[src/rtl/gpu_pkg.sv]
// Shared types for the draw sequencer: command opcodes, FSM states, queued command layout.
// Pure declarations plus one clipping helper; no logic or state of its own.
package gpu_pkg;

    localparam int COLOR_W = 3;
    localparam int COORD_W = 8;

    typedef enum logic [1:0] {
        OP_NOP       = 2'b00,
        OP_PLOT      = 2'b01,
        OP_FILL_RECT = 2'b10,
        OP_CLEAR     = 2'b11
    } cmd_op_t;

    typedef enum logic [1:0] {
        ST_IDLE = 2'b00,
        ST_LOAD = 2'b01,
        ST_DRAW = 2'b10
    } state_t;

    typedef struct packed {
        cmd_op_t              op;
        logic [COORD_W-1:0]   x0;
        logic [COORD_W-1:0]   y0;
        logic [COORD_W-1:0]   x1;
        logic [COORD_W-1:0]   y1;
        logic [COLOR_W-1:0]   color;
    } cmd_t;

    function automatic logic [COORD_W-1:0] clip_coord(input logic [COORD_W-1:0] v,
                                                      input logic [COORD_W-1:0] last);
        return (v > last) ? last : v;
    endfunction

endpackage

[src/rtl/gpu_cmd_fifo.sv]
// Synchronous FIFO: push/pop in one cycle, head word visible combinationally on pop_data.
// Pushes while full and pops while empty are ignored; the caller gates on full/empty.
module gpu_cmd_fifo #(
    parameter int WIDTH = 8,
    parameter int DEPTH = 4
) (
    input  logic             clk,
    input  logic             reset,
    input  logic             push,
    input  logic [WIDTH-1:0] push_data,
    input  logic             pop,
    output logic [WIDTH-1:0] pop_data,
    output logic             full,
    output logic             empty
);

    localparam int AW = (DEPTH > 1) ? $clog2(DEPTH) : 1;

    logic [WIDTH-1:0] mem [DEPTH];
    logic [AW:0]      wr_ptr;
    logic [AW:0]      rd_ptr;
    logic             do_push;
    logic             do_pop;

    // Extra pointer bit distinguishes full from empty when the indices match.
    assign empty    = (wr_ptr == rd_ptr);
    assign full     = (wr_ptr[AW] != rd_ptr[AW]) && (wr_ptr[AW-1:0] == rd_ptr[AW-1:0]);
    assign do_push  = push && !full;
    assign do_pop   = pop && !empty;
    assign pop_data = mem[rd_ptr[AW-1:0]];

    always_ff @(posedge clk) begin
        if (reset) begin
            wr_ptr <= '0;
            rd_ptr <= '0;
        end else begin
            if (do_push) wr_ptr <= wr_ptr + (AW+1)'(1);
            if (do_pop)  rd_ptr <= rd_ptr + (AW+1)'(1);
        end
    end

    always_ff @(posedge clk) begin
        if (do_push) mem[wr_ptr[AW-1:0]] <= push_data;
    end

endmodule

[src/rtl/gpu_draw_sequencer.sv]
// Queued PLOT/FILL_RECT/CLEAR rasteriser, one pixel per cycle; first write two cycles after transfer.
// cmd_ready drops only when the queue is full; with GPU_BLANK_WRITE_EN drawing stalls during active video.
module gpu_draw_sequencer
    import gpu_pkg::*;
#(
    parameter int FB_W       = 160,
    parameter int FB_H       = 120,
    parameter int FIFO_DEPTH = 4
) (
    input  logic               pixel_clock,
    input  logic               RESET,
    input  logic               cmd_valid,
    output logic               cmd_ready,
    input  logic [1:0]         cmd_op,
    input  logic [COORD_W-1:0] cmd_x0,
    input  logic [COORD_W-1:0] cmd_y0,
    input  logic [COORD_W-1:0] cmd_x1,
    input  logic [COORD_W-1:0] cmd_y1,
    input  logic [COLOR_W-1:0] cmd_color,
    input  logic               on_screen,
    output logic [COORD_W-1:0] fb_x,
    output logic [COORD_W-1:0] fb_y,
    output logic [COLOR_W-1:0] fb_color,
    output logic               fb_write,
    output logic               busy,
    output logic               err,
    input  logic               err_clr
);

    localparam logic [COORD_W:0]   FB_W_EXT = (COORD_W+1)'(FB_W);
    localparam logic [COORD_W:0]   FB_H_EXT = (COORD_W+1)'(FB_H);
    localparam logic [COORD_W-1:0] X_LAST   = COORD_W'(FB_W - 1);
    localparam logic [COORD_W-1:0] Y_LAST   = COORD_W'(FB_H - 1);

    state_t state;
    state_t state_nxt;
    cmd_t   in_cmd;
    cmd_t   head_cmd;
    cmd_t   cur_cmd;

    logic fifo_full;
    logic fifo_empty;
    logic push;
    logic pop;
    logic stall;
    logic last_pix;
    logic at_x_end;

    logic [COORD_W-1:0] x_start;
    logic [COORD_W-1:0] x_end;
    logic [COORD_W-1:0] y_end;
    logic [COORD_W-1:0] x_cnt;
    logic [COORD_W-1:0] y_cnt;
    logic [COLOR_W-1:0] color_q;

    logic [COORD_W-1:0] ld_xs;
    logic [COORD_W-1:0] ld_xe;
    logic [COORD_W-1:0] ld_ys;
    logic [COORD_W-1:0] ld_ye;
    logic [COORD_W-1:0] x1_clip;
    logic [COORD_W-1:0] y1_clip;
    logic               ld_skip;
    logic               ld_oob;

    assign in_cmd = '{op: cmd_op_t'(cmd_op), x0: cmd_x0, y0: cmd_y0,
                      x1: cmd_x1, y1: cmd_y1, color: cmd_color};

    assign cmd_ready = !fifo_full;
    assign push      = cmd_valid && !fifo_full;

    gpu_cmd_fifo #(
        .WIDTH ($bits(cmd_t)),
        .DEPTH (FIFO_DEPTH)
    ) u_cmd_fifo (
        .clk       (pixel_clock),
        .reset     (RESET),
        .push      (push),
        .push_data (in_cmd),
        .pop       (pop),
        .pop_data  (head_cmd),
        .full      (fifo_full),
        .empty     (fifo_empty)
    );

`ifdef GPU_BLANK_WRITE_EN
    assign stall = on_screen;
`else
    logic unused_on_screen;
    assign unused_on_screen = on_screen;
    assign stall            = 1'b0;
`endif

    // Bounds for the command held in cur_cmd; ld_skip sends LOAD straight back to IDLE.
    always_comb begin
        x1_clip = clip_coord(cur_cmd.x1, X_LAST);
        y1_clip = clip_coord(cur_cmd.y1, Y_LAST);
        ld_xs   = cur_cmd.x0;
        ld_xe   = cur_cmd.x0;
        ld_ys   = cur_cmd.y0;
        ld_ye   = cur_cmd.y0;
        ld_oob  = 1'b0;
        ld_skip = 1'b1;
        case (cur_cmd.op)
            OP_PLOT: begin
                ld_oob  = ({1'b0, cur_cmd.x0} >= FB_W_EXT) || ({1'b0, cur_cmd.y0} >= FB_H_EXT);
                ld_skip = ld_oob;
            end
            OP_FILL_RECT: begin
                ld_xe   = x1_clip;
                ld_ye   = y1_clip;
                ld_skip = (cur_cmd.x0 > x1_clip) || (cur_cmd.y0 > y1_clip);
            end
            OP_CLEAR: begin
                ld_xs   = '0;
                ld_xe   = X_LAST;
                ld_ys   = '0;
                ld_ye   = Y_LAST;
                ld_skip = 1'b0;
            end
            default: ;
        endcase
    end

    assign at_x_end = (x_cnt == x_end);
    assign last_pix = at_x_end && (y_cnt == y_end);

    always_ff @(posedge pixel_clock) begin
        if (RESET) state <= ST_IDLE;
        else       state <= state_nxt;
    end

    always_comb begin
        state_nxt = state;
        case (state)
            ST_IDLE: if (!fifo_empty) state_nxt = ST_LOAD;
            ST_LOAD: state_nxt = ld_skip ? ST_IDLE : ST_DRAW;
            ST_DRAW: if (fb_write && last_pix) state_nxt = ST_IDLE;
            default: state_nxt = ST_IDLE;
        endcase
    end

    always_comb begin
        pop      = (state == ST_IDLE) && !fifo_empty;
        fb_write = (state == ST_DRAW) && !stall;
        busy     = !fifo_empty || (state != ST_IDLE);
    end

    always_ff @(posedge pixel_clock) begin
        if (RESET) begin
            cur_cmd <= '0;
            x_start <= '0;
            x_end   <= '0;
            y_end   <= '0;
            x_cnt   <= '0;
            y_cnt   <= '0;
            color_q <= '0;
            err     <= 1'b0;
        end else begin
            if (pop) cur_cmd <= head_cmd;
            if (state == ST_LOAD) begin
                x_start <= ld_xs;
                x_end   <= ld_xe;
                y_end   <= ld_ye;
                x_cnt   <= ld_xs;
                y_cnt   <= ld_ys;
                color_q <= cur_cmd.color;
            end else if (fb_write && !last_pix) begin
                if (at_x_end) begin
                    x_cnt <= x_start;
                    y_cnt <= y_cnt + 8'd1;
                end else begin
                    x_cnt <= x_cnt + 8'd1;
                end
            end
            // A new error in the same cycle as err_clr wins.
            err <= (err && !err_clr) || ((state == ST_LOAD) && ld_oob);
        end
    end

    assign fb_x     = x_cnt;
    assign fb_y     = y_cnt;
    assign fb_color = color_q;

endmodule

[config.mk]
export PLATFORM = asap7
export DESIGN_NAME = gpu_draw_sequencer
export DESIGN_NICKNAME = d
export VERILOG_FILES = /design/src/rtl/gpu_pkg.sv /design/src/rtl/gpu_cmd_fifo.sv /design/src/rtl/gpu_draw_sequencer.sv
export SDC_FILE = /design/constraint.sdc
export NUM_CORES = 1
export LEC_CHECK = 0
export BUFFER_PORTS_ARGS = -buffer_cell BUFx2_ASAP7_75t_R
export CAP_MARGIN = 15
export CORE_ASPECT_RATIO = 1.75
export CORE_MARGIN = 1.5
export CORE_UTILIZATION = 35
export CORNER = BC
export CTS_BUF_LIST = BUFx16f_ASAP7_75t_R
export CTS_CLUSTER_SIZE = 20
export DETAILED_ROUTE_END_ITERATION = 10
export GPL_TIMING_DRIVEN = 0
export PLACE_DENSITY = 0.53
export RECOVER_POWER = 50
export SYNTH_ARGS = -nofsm -noshare
export SYNTH_HDL_FRONTEND = slang
export SYNTH_SLANG_ARGS = --single-unit
[constraint.sdc]
# times in ps, capacitances in fF
create_clock -name pixel_clock -period 216 [get_ports pixel_clock]
set_input_delay 43.2 -clock pixel_clock [delete_from_list [all_inputs] [get_ports pixel_clock]]
set_output_delay 43.2 -clock pixel_clock [all_outputs]
set_load 2 [all_outputs]
==> impl_metrics.tcl, run 1 <==
set metrics [dict create \
    holdBufCountCts 0 \
    row_count 106 \
    grt_pass1_vias 10697 \
    p_leak_uw 0.135 \
    pin_count 65 \
    finalSetupViolations 92 \
    final_area_um2 201 \
    path_clk_slew_ps 15 \
    track_usage_pct 7.93 \
    period_minus_slack_ps 228 \
    cpMaxStageDelayCell "DFFHQNx1" \
    syn_area_um2 168 \
    hold_viol_final 0 \
    cp_max_fo 3 \
    multi_input_area_um2 89.3 \
    yosys_warnings 1 \
    fin_util_pct 42.5 \
    numClockSinks 237 \
    fin_setup_tns_ps -327 \
    die_h_um 32.0 \
    final_common_cell "DFFHQNx1" \
    ys_ff_latch 237 \
    final_cell_mix "221 x DFFHQNx1, 171 x AO21x1, 157 x NAND2x1" \
    cts_root_buffer "BUFx16f" \
    core_area_um2 473 \
    grt_setup_unrepaired "yes" \
    dp_hpwl_mm 3.13 \
    ff_latch_area_um2 69.3 \
    ys_types 38 \
    drt-pass1-iter-count 4 \
    final_nets 1524 \
    cpPeakStageDelay_ps 47 \
    start_util_pct 35.6 \
    yosysSeqAreaShare_pct 41.1 \
    clock_latency_ps 55 \
    viasPerCell 7.00 \
    wl_per_cell_um 2.59 \
    p_per_area_nw_per_um2 47100 \
    ir_drop_uv 21500 \
    critPathLaunchType "register" \
    hold_path.class "in -> reg" \
    fillers 2405 \
    outcome "finished with violations" \
    worst_slew_pin_slew_ps 65.7 \
    maxCapViolCount 0 \
    cp.arrival_ps 184 \
    finClkSkew_ps 6.29 \
    drive_gt1_share_pct 35.4 \
    clock.fmax_mhz 4390 \
    critical_path.endpoint_type "output pin" \
    antenna_left 0 \
    io_buffers 62 \
    max_slew_margin_pct 79.5 \
    dieArea_um2 626 \
    first_iter_violations 239 \
    cts_tree "built" \
    routabilityCongestion 0.597 \
    dpl_cell_area_um2 179 \
    totalWireLength_mm 4.40 \
    violations "negative setup slack" \
    grt_pass1_wl_mm 6.22 \
    drv_slew 0 \
    htree_levels 1 \
    cp.required_ps 173 \
    syn_avg_cell_area_um2 0.126 \
    cp_cell_sequence "XOR2x2 > NOR3x2 > AND3x1 > INVx1 > BUFx3" \
    area_growth_pct 19.6 \
    synth_fp_nets 1377 \
    die_w_um 19.6 \
    overflow 0 \
    num_vias 11871 \
    cts_made_buffers 15 \
    syn_inst 1335 \
    worstSetupPathType "reg -> out" \
    fin_crit_sh_pct 105 \
    worst_slack_ps -11.6 \
    drc_errors 0 \
    grt_max_degree 22 \
    antennaDiodeCount 0 \
    cts.path.max_buffers 3 \
]
-- critical path, delay by kind of cell, from the launching register on --
kind / cells / cell delay (ps)
XOR/XNOR: 1 / 29
AND/OR/NAND/NOR: 2 / 32
buffers and inverters: 2 / 20
flip-flops: 1 / 47
-- layer usage --
layer | wire length (µm) | vias up | global-route usage (%)
M6 | 0 | 0 | 0
M7 | 0 | - | 0
M2 | 1500 | 6657 | 15.4
M1 | - | 4739 | -
M4 | 220 | 55 | 1.35
M5 | 120 | 0 | 1.89
M3 | 2560 | 420 | 19.2
-- layout make-up --
| type | instances | share of cell area (%) |
|---|---|---|
| multi-input combinational | 862 | 44.4 |
| sequential | 237 | 34.5 |
| timing repair buffer | 131 | 6.46 |
| buffer | 104 | 6.19 |
| tap | 212 | 3.07 |
| inverter | 131 | 2.87 |
| clock buffer | 15 | 2.39 |
| clock inverter | 4 | 0.0870 |
-- per-stage QoR --
stage / hold slack [ps] / power, µW / cells / setup slack (ps)
global route: 1.48 / 9780 / 1696 / -18.8
detailed placement: 47.1 / 7700 / 1609 / -34.6
floorplan: 45.1 / 7060 / 1335 / -0.463
global placement: 46.7 / 7680 / 1609 / -36.3
finish: 3.32 / 9480 / 1696 / -11.6
CTS: 0.392 / 9110 / 1661 / -16.6
-- final timing paths --
check                       start                    end  slack [ps]  cells after the start
max reg2reg            cur_cmd[8]               state[1]         -11                      7
max          u_cmd_fifo.rd_ptr[2]                   busy         -12                      5
min reg2reg            cur_cmd[0]             cur_cmd[0]          48                      2
min                     cmd_y0[2]  u_cmd_fifo.mem[1][21]           3                      2
-- logic make-up (layout without fill, tap and decap cells) --
group | count (synthesis) | count (layout) | share of synthesized area, %
compound gates | 355 | 355 | 22.1
xor+xnor | 33 | 33 | 3.16
simple gates | 473 | 473 | 24.9
buf+inv | 236 | 385 | 8.61
flops | 237 | 237 | 41.1
fa+ha+maj | 1 | 1 | 0.0780
-- power breakdown --
part | leakage (µW) | total, µW | internal [µW] | switching [µW]
logic | 0.0923 | 4800 | 2530 | 2260
registers | 0.0378 | 3460 | 2860 | 602
clock network | 0.00496 | 1220 | 639 | 584
-- timing repair --
action                                  in CTS  in global routing
pin swaps                                   14                 25
resized for setup                           36                197
setup buffers                               33                 17
hold endpoints to repair                     0                  0
cloned                                       1                 18
endpoints found under the setup margin     188                153
-- flip-flops by register name (all words and copies together), names as in the netlist --
signal / flops
fb_color: 3
err: 1
u_cmd_fifo.mem: 148
fb_x: 8
u_cmd_fifo.wr_ptr: 3
fb_y: 8
cur_cmd: 37
u_cmd_fifo.rd_ptr: 3
y_end: 8
state: 2
x_end: 8
x_start: 8
-- synthesized netlist by cell type (all sizes together) --
cell / count / area, µm²
AND5: 1 / 0.117
AOI21: 8 / 0.933
OA211: 103 / 12.0
AO22: 6 / 0.787
NOR2: 159 / 13.9
AOI22: 1 / 0.146
AO221: 7 / 1.02
OR3: 52 / 4.56
INV: 131 / 5.73
NAND2: 160 / 14.0
MAJ: 1 / 0.131
OA22: 1 / 0.146
XNOR2: 19 / 3.05
AO21: 172 / 15.0
AOI221: 2 / 0.408
OR4: 9 / 0.919
OA21: 14 / 1.43
OA31: 1 / 0.219
AO211: 1 / 0.233
NOR3: 1 / 0.160
OAI21: 11 / 1.28
AND4: 6 / 0.612
AO32: 17 / 1.98
AND2: 20 / 1.87
OAI22: 11 / 1.60
AND3: 59 / 5.19
XOR2: 14 / 2.27
OR2: 5 / 0.437
DFFHQN: 237 / 69.1
OR5: 1 / 0.117
BUF: 105 / 8.75
No activity file was read; power rests on OpenSTA's default activity.
==> run 2: changes to the inputs <==
--- a/config.mk
+++ b/config.mk
@@ -7,6 +7,8 @@
 export LEC_CHECK = 0
 export BUFFER_PORTS_ARGS = -buffer_cell BUFx2_ASAP7_75t_R
 export CAP_MARGIN = 15
+export CELL_PAD_IN_SITES_DETAIL_PLACEMENT = 1
+export CELL_PAD_IN_SITES_GLOBAL_PLACEMENT = 1
 export CORE_ASPECT_RATIO = 1.75
 export CORE_MARGIN = 1.5
 export CORE_UTILIZATION = 35
@@ -15,8 +17,10 @@
 export CTS_CLUSTER_SIZE = 20
 export DETAILED_ROUTE_END_ITERATION = 10
 export GPL_TIMING_DRIVEN = 0
-export PLACE_DENSITY = 0.53
+export PLACE_DENSITY = 0.63
 export RECOVER_POWER = 50
 export SYNTH_ARGS = -nofsm -noshare
 export SYNTH_HDL_FRONTEND = slang
+export SYNTH_HIERARCHICAL = 1
+export SYNTH_MINIMUM_KEEP_SIZE = 0
 export SYNTH_SLANG_ARGS = --single-unit
==> run 2 against run 1 <==
  * The flow still finishes with violations (negative setup slack)
  * Worst setup slack worse by 16 ps
  * Total power decreased by 3.6%
  * Clock power rose by 3%
  * Die area up 4.8%
  * Synthesized area up 5.4%
  * Final area increased by 5.7%
  * Worst hold slack better by 1.3 ps
  * Maximum frequency down 6.4%
  * Count of clock-buffer cells in the layout unchanged
  * Critical path depth is 7 higher
  * Largest cell class unchanged
  * Largest power group unchanged
==> impl_metrics.tcl, run 2 <==
set metrics [dict create \
    grt_setup_unrepaired "yes" \
    path_clk_slew_ps 13 \
    grt_use_m3_pct 24.0 \
    finClkSkew_ps 6.13 \
    syn_area_um2 177 \
    yosysMostFrequentCell "DFFHQNx1" \
    cts.path.max_buffers 3 \
    yosys_warnings 33 \
    cp_max_fo 10 \
    fillers 3077 \
    first_iter_violations 228 \
    synth_fp_nets 1437 \
    maxCapViolCount 0 \
    totalWireLength_mm 5.25 \
    htree_levels 1 \
    violations "negative setup slack" \
    clock.fmax_mhz 4110 \
    seq_power_share_pct 36.2 \
    final_nets 1608 \
    synthFlopType "DFFHQNx1" \
    routabilityCongestion 0.538 \
    p_total_uw 9140 \
    worst_slack_ps -27.2 \
    drv_slew 0 \
    track_usage_pct 9.32 \
    outcome "finished with violations" \
    final_common_cell "DFFHQNx1" \
    viasPerCell 7.47 \
    largest_register_ff_count 148 \
    netSwitchingFraction_pct 34.1 \
    critPathLaunchType "register" \
    ir_drop_uv 9780 \
    yosysSeqAreaShare_pct 39.3 \
    hold_path.class "in -> reg" \
    dpl_worst_slack_ps -38.5 \
    synthArstFlopShare_pct 0 \
    period_minus_slack_ps 243 \
    syn_inst 1395 \
    p_int_uw 6020 \
    worstSetupPathType "reg -> reg" \
    p_per_area_nw_per_um2 43000 \
    fin_cells 1786 \
    overflow 0 \
    pwr-share-clk_pct 13.8 \
    grt_use_m4_pct 1.09 \
    hold_viol_final 0 \
    p_switching_uw 3120 \
    pin_count 65 \
    top_usage_layer "M3" \
    wl_per_cell_um 2.94 \
    p_leak_uw 0.145 \
    cp.arrival_ps 289 \
    die_h_um 32.8 \
    synth_top_area_share_pct 39.3 \
    synth_top_cell_by_area "DFFHQNx1" \
    num_vias 13337 \
    cts_tree "built" \
    dieArea_um2 656 \
    whs_ps 4.60 \
    grt_util_m2_pct 17.5 \
    clock_latency_ps 56 \
    fin_crit_sh_pct 113 \
    io_buffers 62 \
    dp.cells 1675 \
    grt_pass1_vias 12507 \
    dp_hpwl_mm 3.73 \
    core_area_um2 499 \
    final_cell_mix "226 x DFFHQNx1, 178 x INVx1, 134 x BUFx2" \
    finalSetupViolations 181 \
    worst_slew_pin_slew_ps 70.1 \
    numClockSinks 239 \
    cp.required_ps 262 \
    start_util_pct 35.5 \
    antennaDiodeCount 0 \
    grt_max_degree 22 \
    antenna_left 0 \
    drt-pass1-iter-count 4 \
    synth_commonest_cells "239 x DFFHQNx1, 178 x INVx1, 162 x NAND2x1, 128 x OA21x2" \
    syn_avg_cell_area_um2 0.127 \
    row_count 109 \
    area_growth_pct 19.8 \
    grt_pass1_wl_mm 7.55 \
    die_w_um 20.0 \
    cts_made_buffers 15 \
    critical_path.endpoint_type "register" \
    synthTopCellsByArea "DFFHQNx1 39%, NAND2x1 8.0%, OA21x2 7.4%" \
    drive_gt1_share_pct 45.0 \
    max_slew_margin_pct 78.1 \
    drc_errors 0 \
    cts_root_buffer "BUFx16f" \
    ys_ff_latch 239 \
    comb_power_share_pct 50.0 \
    ys_types 45 \
]
[run 2: cell types whose count changed after synthesis, moves of 22 or more]
cell / delta
AND3x1: -42
AND4x1: +76
AO21x1: -71
AO21x2: +41
INVx1: +47
NOR2x1: -149
OA21x2: +114
OR2x2: +22
OR3x1: -35
OR4x1: +33
[run 2: stage by stage]
step	utilization, %	setup TNS [ps]	cell area, µm²
floorplan	-	-1008	178
global placement	37.9	-3547	189
detailed placement	37.9	-3633	189
CTS	41.8	-2829	209
global route	42.6	-4379	212
finish	42.6	-2939	212
[run 2: what timing repair did]
| item | in CTS | in global routing |
|---|---|---|
| setup endpoints to repair | 207 | 203 |
| hold endpoints to repair | 2 | 0 |
| gates cloned | 22 | 5 |
| hold buffers | 2 | 0 |
| setup buffers | 47 | 20 |
| pin swaps | 41 | 21 |
| gates resized for setup | 171 | 42 |
[run 2: cell families (layout without fill, tap and decap cells)]
kind of cell	after synthesis	after routing	synth area share (%)
fa+ha+maj	1	1	0.0740
compound gates	442	442	27.1
flops	239	239	39.3
xor+xnor	32	32	2.96
simple gates	385	386	20.5
buf+inv	296	468	10.1
[run 2: critical path, stage by stage, from the launching register on]
cell      delay (ps)
DFFHQNx2          44
BUFx3             17
XOR2x2            24
AND3x1            20
INVx2              7
AND2x4            15
INVx2              5
AO31x2            20
BUFx6f            14
BUFx12f           14
BUFx12f           14
OR4x1             15
OA21x2            16
[run 2: layer usage]
| metal | vias to the layer above | wire [µm] | part of all wire (%) |
|---|---|---|---|
| M7 | - | 0 | 0 |
| M4 | 67 | 213 | 4.1 |
| M5 | 2 | 87 | 1.7 |
| M1 | 5144 | - | - |
| M2 | 7688 | 1800 | 34 |
| M6 | 0 | 0 | 0 |
| M3 | 436 | 3150 | 60 |
[run 2: final timing paths]
check	start	depth (start not counted)	slack [ps]	to
hold reg to reg	y_end[3]	1	43	y_end[3]
setup / recovery	u_cmd_fifo/rd_ptr[2]	12	-27	u_cmd_fifo/mem[3][20]
hold / removal	err_clr	3	5	err
setup reg to reg	u_cmd_fifo/rd_ptr[2]	12	-27	u_cmd_fifo/mem[3][20]
[run 2: power by group through the flow]
stage | registers, µW | logic (µW) | clock network, µW
after floorplan | 3310 | 3280 | 0
after global placement | 3370 | 3760 | 0
after detailed placement | 3370 | 3790 | 0
after CTS | 3310 | 4320 | 1270
after global routing | 3340 | 4740 | 1310
final | 3310 | 4570 | 1260
[run 2: cell type report]
| cell class | count | area, µm² | area share (%) |
|---|---|---|---|
| Inverter | 178 | 7.89 | 3.71 |
| Multi-Input combinational cell | 861 | 92.5 | 43.5 |
| Tap cell | 218 | 6.36 | 2.99 |
| Timing Repair Buffer | 156 | 16.5 | 7.77 |
| Buffer | 115 | 14.2 | 6.70 |
| Sequential cell | 239 | 69.9 | 32.9 |
| Clock buffer | 15 | 4.81 | 2.26 |
| Clock inverter | 4 | 0.277 | 0.130 |
==> run 3: changes to the inputs <==
--- a/config.mk
+++ b/config.mk
@@ -19,6 +19,7 @@
 export GPL_TIMING_DRIVEN = 0
 export PLACE_DENSITY = 0.63
 export RECOVER_POWER = 50
+export SKIP_LAST_GASP = 1
 export SYNTH_ARGS = -nofsm -noshare
 export SYNTH_HDL_FRONTEND = slang
 export SYNTH_HIERARCHICAL = 1
==> run 3 against run 2 <==
  * The flow still finishes with violations (negative setup slack)
  * Global-route usage barely moved
  * Die area did not move
  * Worst hold slack improved by 0.23 ps
  * Sequential power barely moved
  * Final cell count did not move
  * Maximum frequency rose by 1.7%
  * Worst setup slack improved by 4.0 ps
  * Critical endpoint is now u_cmd_fifo/mem[3][26]
  * Largest cell class unchanged
  * Largest power group unchanged
==> impl_metrics.tcl, run 3 (synthesis results as in run 2) <==
set metrics [dict create \
    core_area_um2 499 \
    worst_slack_ps -23.3 \
    grt_pass1_vias 12483 \
    path_buf_inv 6 \
    htree_levels 1 \
    outcome "finished with violations" \
    pin_count 65 \
    critPathCapture "u_cmd_fifo/mem[3][26]" \
    cp.arrival_ps 285 \
    final_cell_mix "227 x DFFHQNx1, 178 x INVx1, 134 x BUFx2" \
    r2r_setup_slack_ps -23 \
    critPathLaunchType "register" \
    grt_pass1_wl_mm 7.55 \
    viasPerCell 7.46 \
    cp.required_ps 262 \
    start_util_pct 35.5 \
    maxCapViolCount 0 \
    row_count 109 \
    cts.path.max_buffers 3 \
    dp_hpwl_mm 3.73 \
    fin_cells 1786 \
    first_iter_violations 258 \
    crit_start "u_cmd_fifo/rd_ptr[2]" \
    ir_drop_uv 9800 \
    final_common_cell "DFFHQNx1" \
    period_minus_slack_ps 239 \
    final_nets 1608 \
    violations "negative setup slack" \
    largest_register_ff_count 148 \
    totalWireLength_mm 5.27 \
    max_slew_margin_pct 77.4 \
    finClkSkew_ps 6.67 \
    cp_cell_sequence "BUFx3 > XOR2x2 > AND3x1 > INVx2 > AND2x4 > INVx2 > AO31x2 > BUFx6f > BUFx12f > BUFx6f > OR4x1 > OA21x2" \
    io_buffers 62 \
    die_h_um 32.8 \
    r2r_end "u_cmd_fifo/mem[3][26]" \
    whs_ps 4.83 \
    p_leak_uw 0.145 \
    wl_per_cell_um 2.95 \
    clock_latency_ps 57 \
    crit_cells 12 \
    p_per_area_nw_per_um2 43000 \
    cpMaxStageDelayCell "DFFHQNx2" \
    cts_tree "built" \
    cpPeakStageDelay_ps 44 \
    antenna_left 0 \
    drc_errors 0 \
    m4WireLength_um 195 \
    worst_slew_pin_slew_ps 72.2 \
    routabilityCongestion 0.538 \
    die_w_um 20.0 \
    critical_path.endpoint_type "register" \
    hold_viol_final 0 \
    track_usage_pct 9.31 \
    numClockSinks 239 \
    fin_crit_sh_pct 111 \
    worstSetupPathType "reg -> reg" \
    antennaDiodeCount 0 \
    grt_setup_unrepaired "yes" \
    overflow 0 \
    dp.cells 1675 \
    wl_m2_mm 1.82 \
    cts_root_buffer "BUFx16f" \
    cts_made_buffers 15 \
    wl_m3_mm 3.15 \
    area_growth_pct 19.7 \
    grt_max_degree 22 \
    drv_slew 0 \
    cpLargestDelayFamily "buffers and inverters" \
    cp_max_fo 6 \
    drive_gt1_share_pct 44.9 \
    finalSetupViolations 185 \
    r2r_cells 12 \
    dieArea_um2 656 \
    hold_path.class "in -> reg" \
    path_clk_slew_ps 14 \
    clock.fmax_mhz 4180 \
    num_vias 13327 \
    drt-pass1-iter-count 4 \
    reg2reg_from "u_cmd_fifo/rd_ptr[2]" \
]
[run 3: worst register-to-register path, delay by kind of cell (launching register included)]
| kind | cells | stage delay, ps |
|---|---|---|
| and+or+nand+nor | 3 | 48 |
| xor gates and xnor gates | 1 | 25 |
| buffers and inverters | 6 | 77 |
| DFF | 1 | 44 |
| AOI/OAI and AO/OA | 2 | 36 |
[run 3: per-stage QoR]
stage | area (µm²) | setup slack, ps | utilization (%) | setup TNS, ps | total power [µW]
finish | 212 | -23.3 | 42.5 | -2841 | 9120
global placement | 189 | -38.8 | 37.9 | -3547 | 7130
global route | 212 | -33.2 | 42.5 | -4400 | 9360
floorplan | 178 | -11.9 | - | -1008 | 6580
detailed placement | 189 | -38.5 | 37.9 | -3633 | 7160
CTS | 208 | -27.8 | 41.8 | -2877 | 8860
[run 3: routing by layer]
metal	up-vias	share of wire (%)	GRT usage [%]
M7	-	0	0
M6	0	0	0
M5	2	2.0	1.52
M4	76	3.7	1.09
M3	423	60	24.0
M2	7681	34	17.4
M1	5145	-	-
[run 3: how the worst min path moves through the flow]
stage	start	slack, ps	cells after the start	endpoint
3_5_place_dp	y_end[3]	43	1	y_end[3]
6_report	err_clr	5	3	err
2_1_floorplan	y_end[3]	40	1	y_end[3]
5_1_grt	cmd_color[0]	1	2	u_cmd_fifo/mem[0][0]
4_1_cts	err_clr	0.2	3	err
3_3_place_gp	y_end[3]	42	1	y_end[3]
[run 3: cell type report]
cell class / count / area, µm²
Fill cell: 3076 / 287
Multi-Input combinational cell: 861 / 92.5
Sequential cell: 239 / 69.9
Timing Repair Buffer: 156 / 16.4
Buffer: 115 / 14.2
Inverter: 178 / 7.89
Tap cell: 218 / 6.36
Clock buffer: 15 / 4.81
Clock inverter: 4 / 0.277
[run 3: power by group]
part	internal (µW)	leakage (µW)	total, µW	switching (µW)
Clock	644	0.00507	1260	618
Combinational	2500	0.102	4550	2040
Sequential	2850	0.0380	3310	457
[run 3: repair_timing]
item | CTS | global route
endpoints found under the hold margin | 2 | 0
gates resized for setup | 166 | 42
setup endpoints to repair | 207 | 203
pin swaps | 31 | 22
cloned | 22 | 5
hold buffers | 2 | 0
setup buffers | 47 | 20
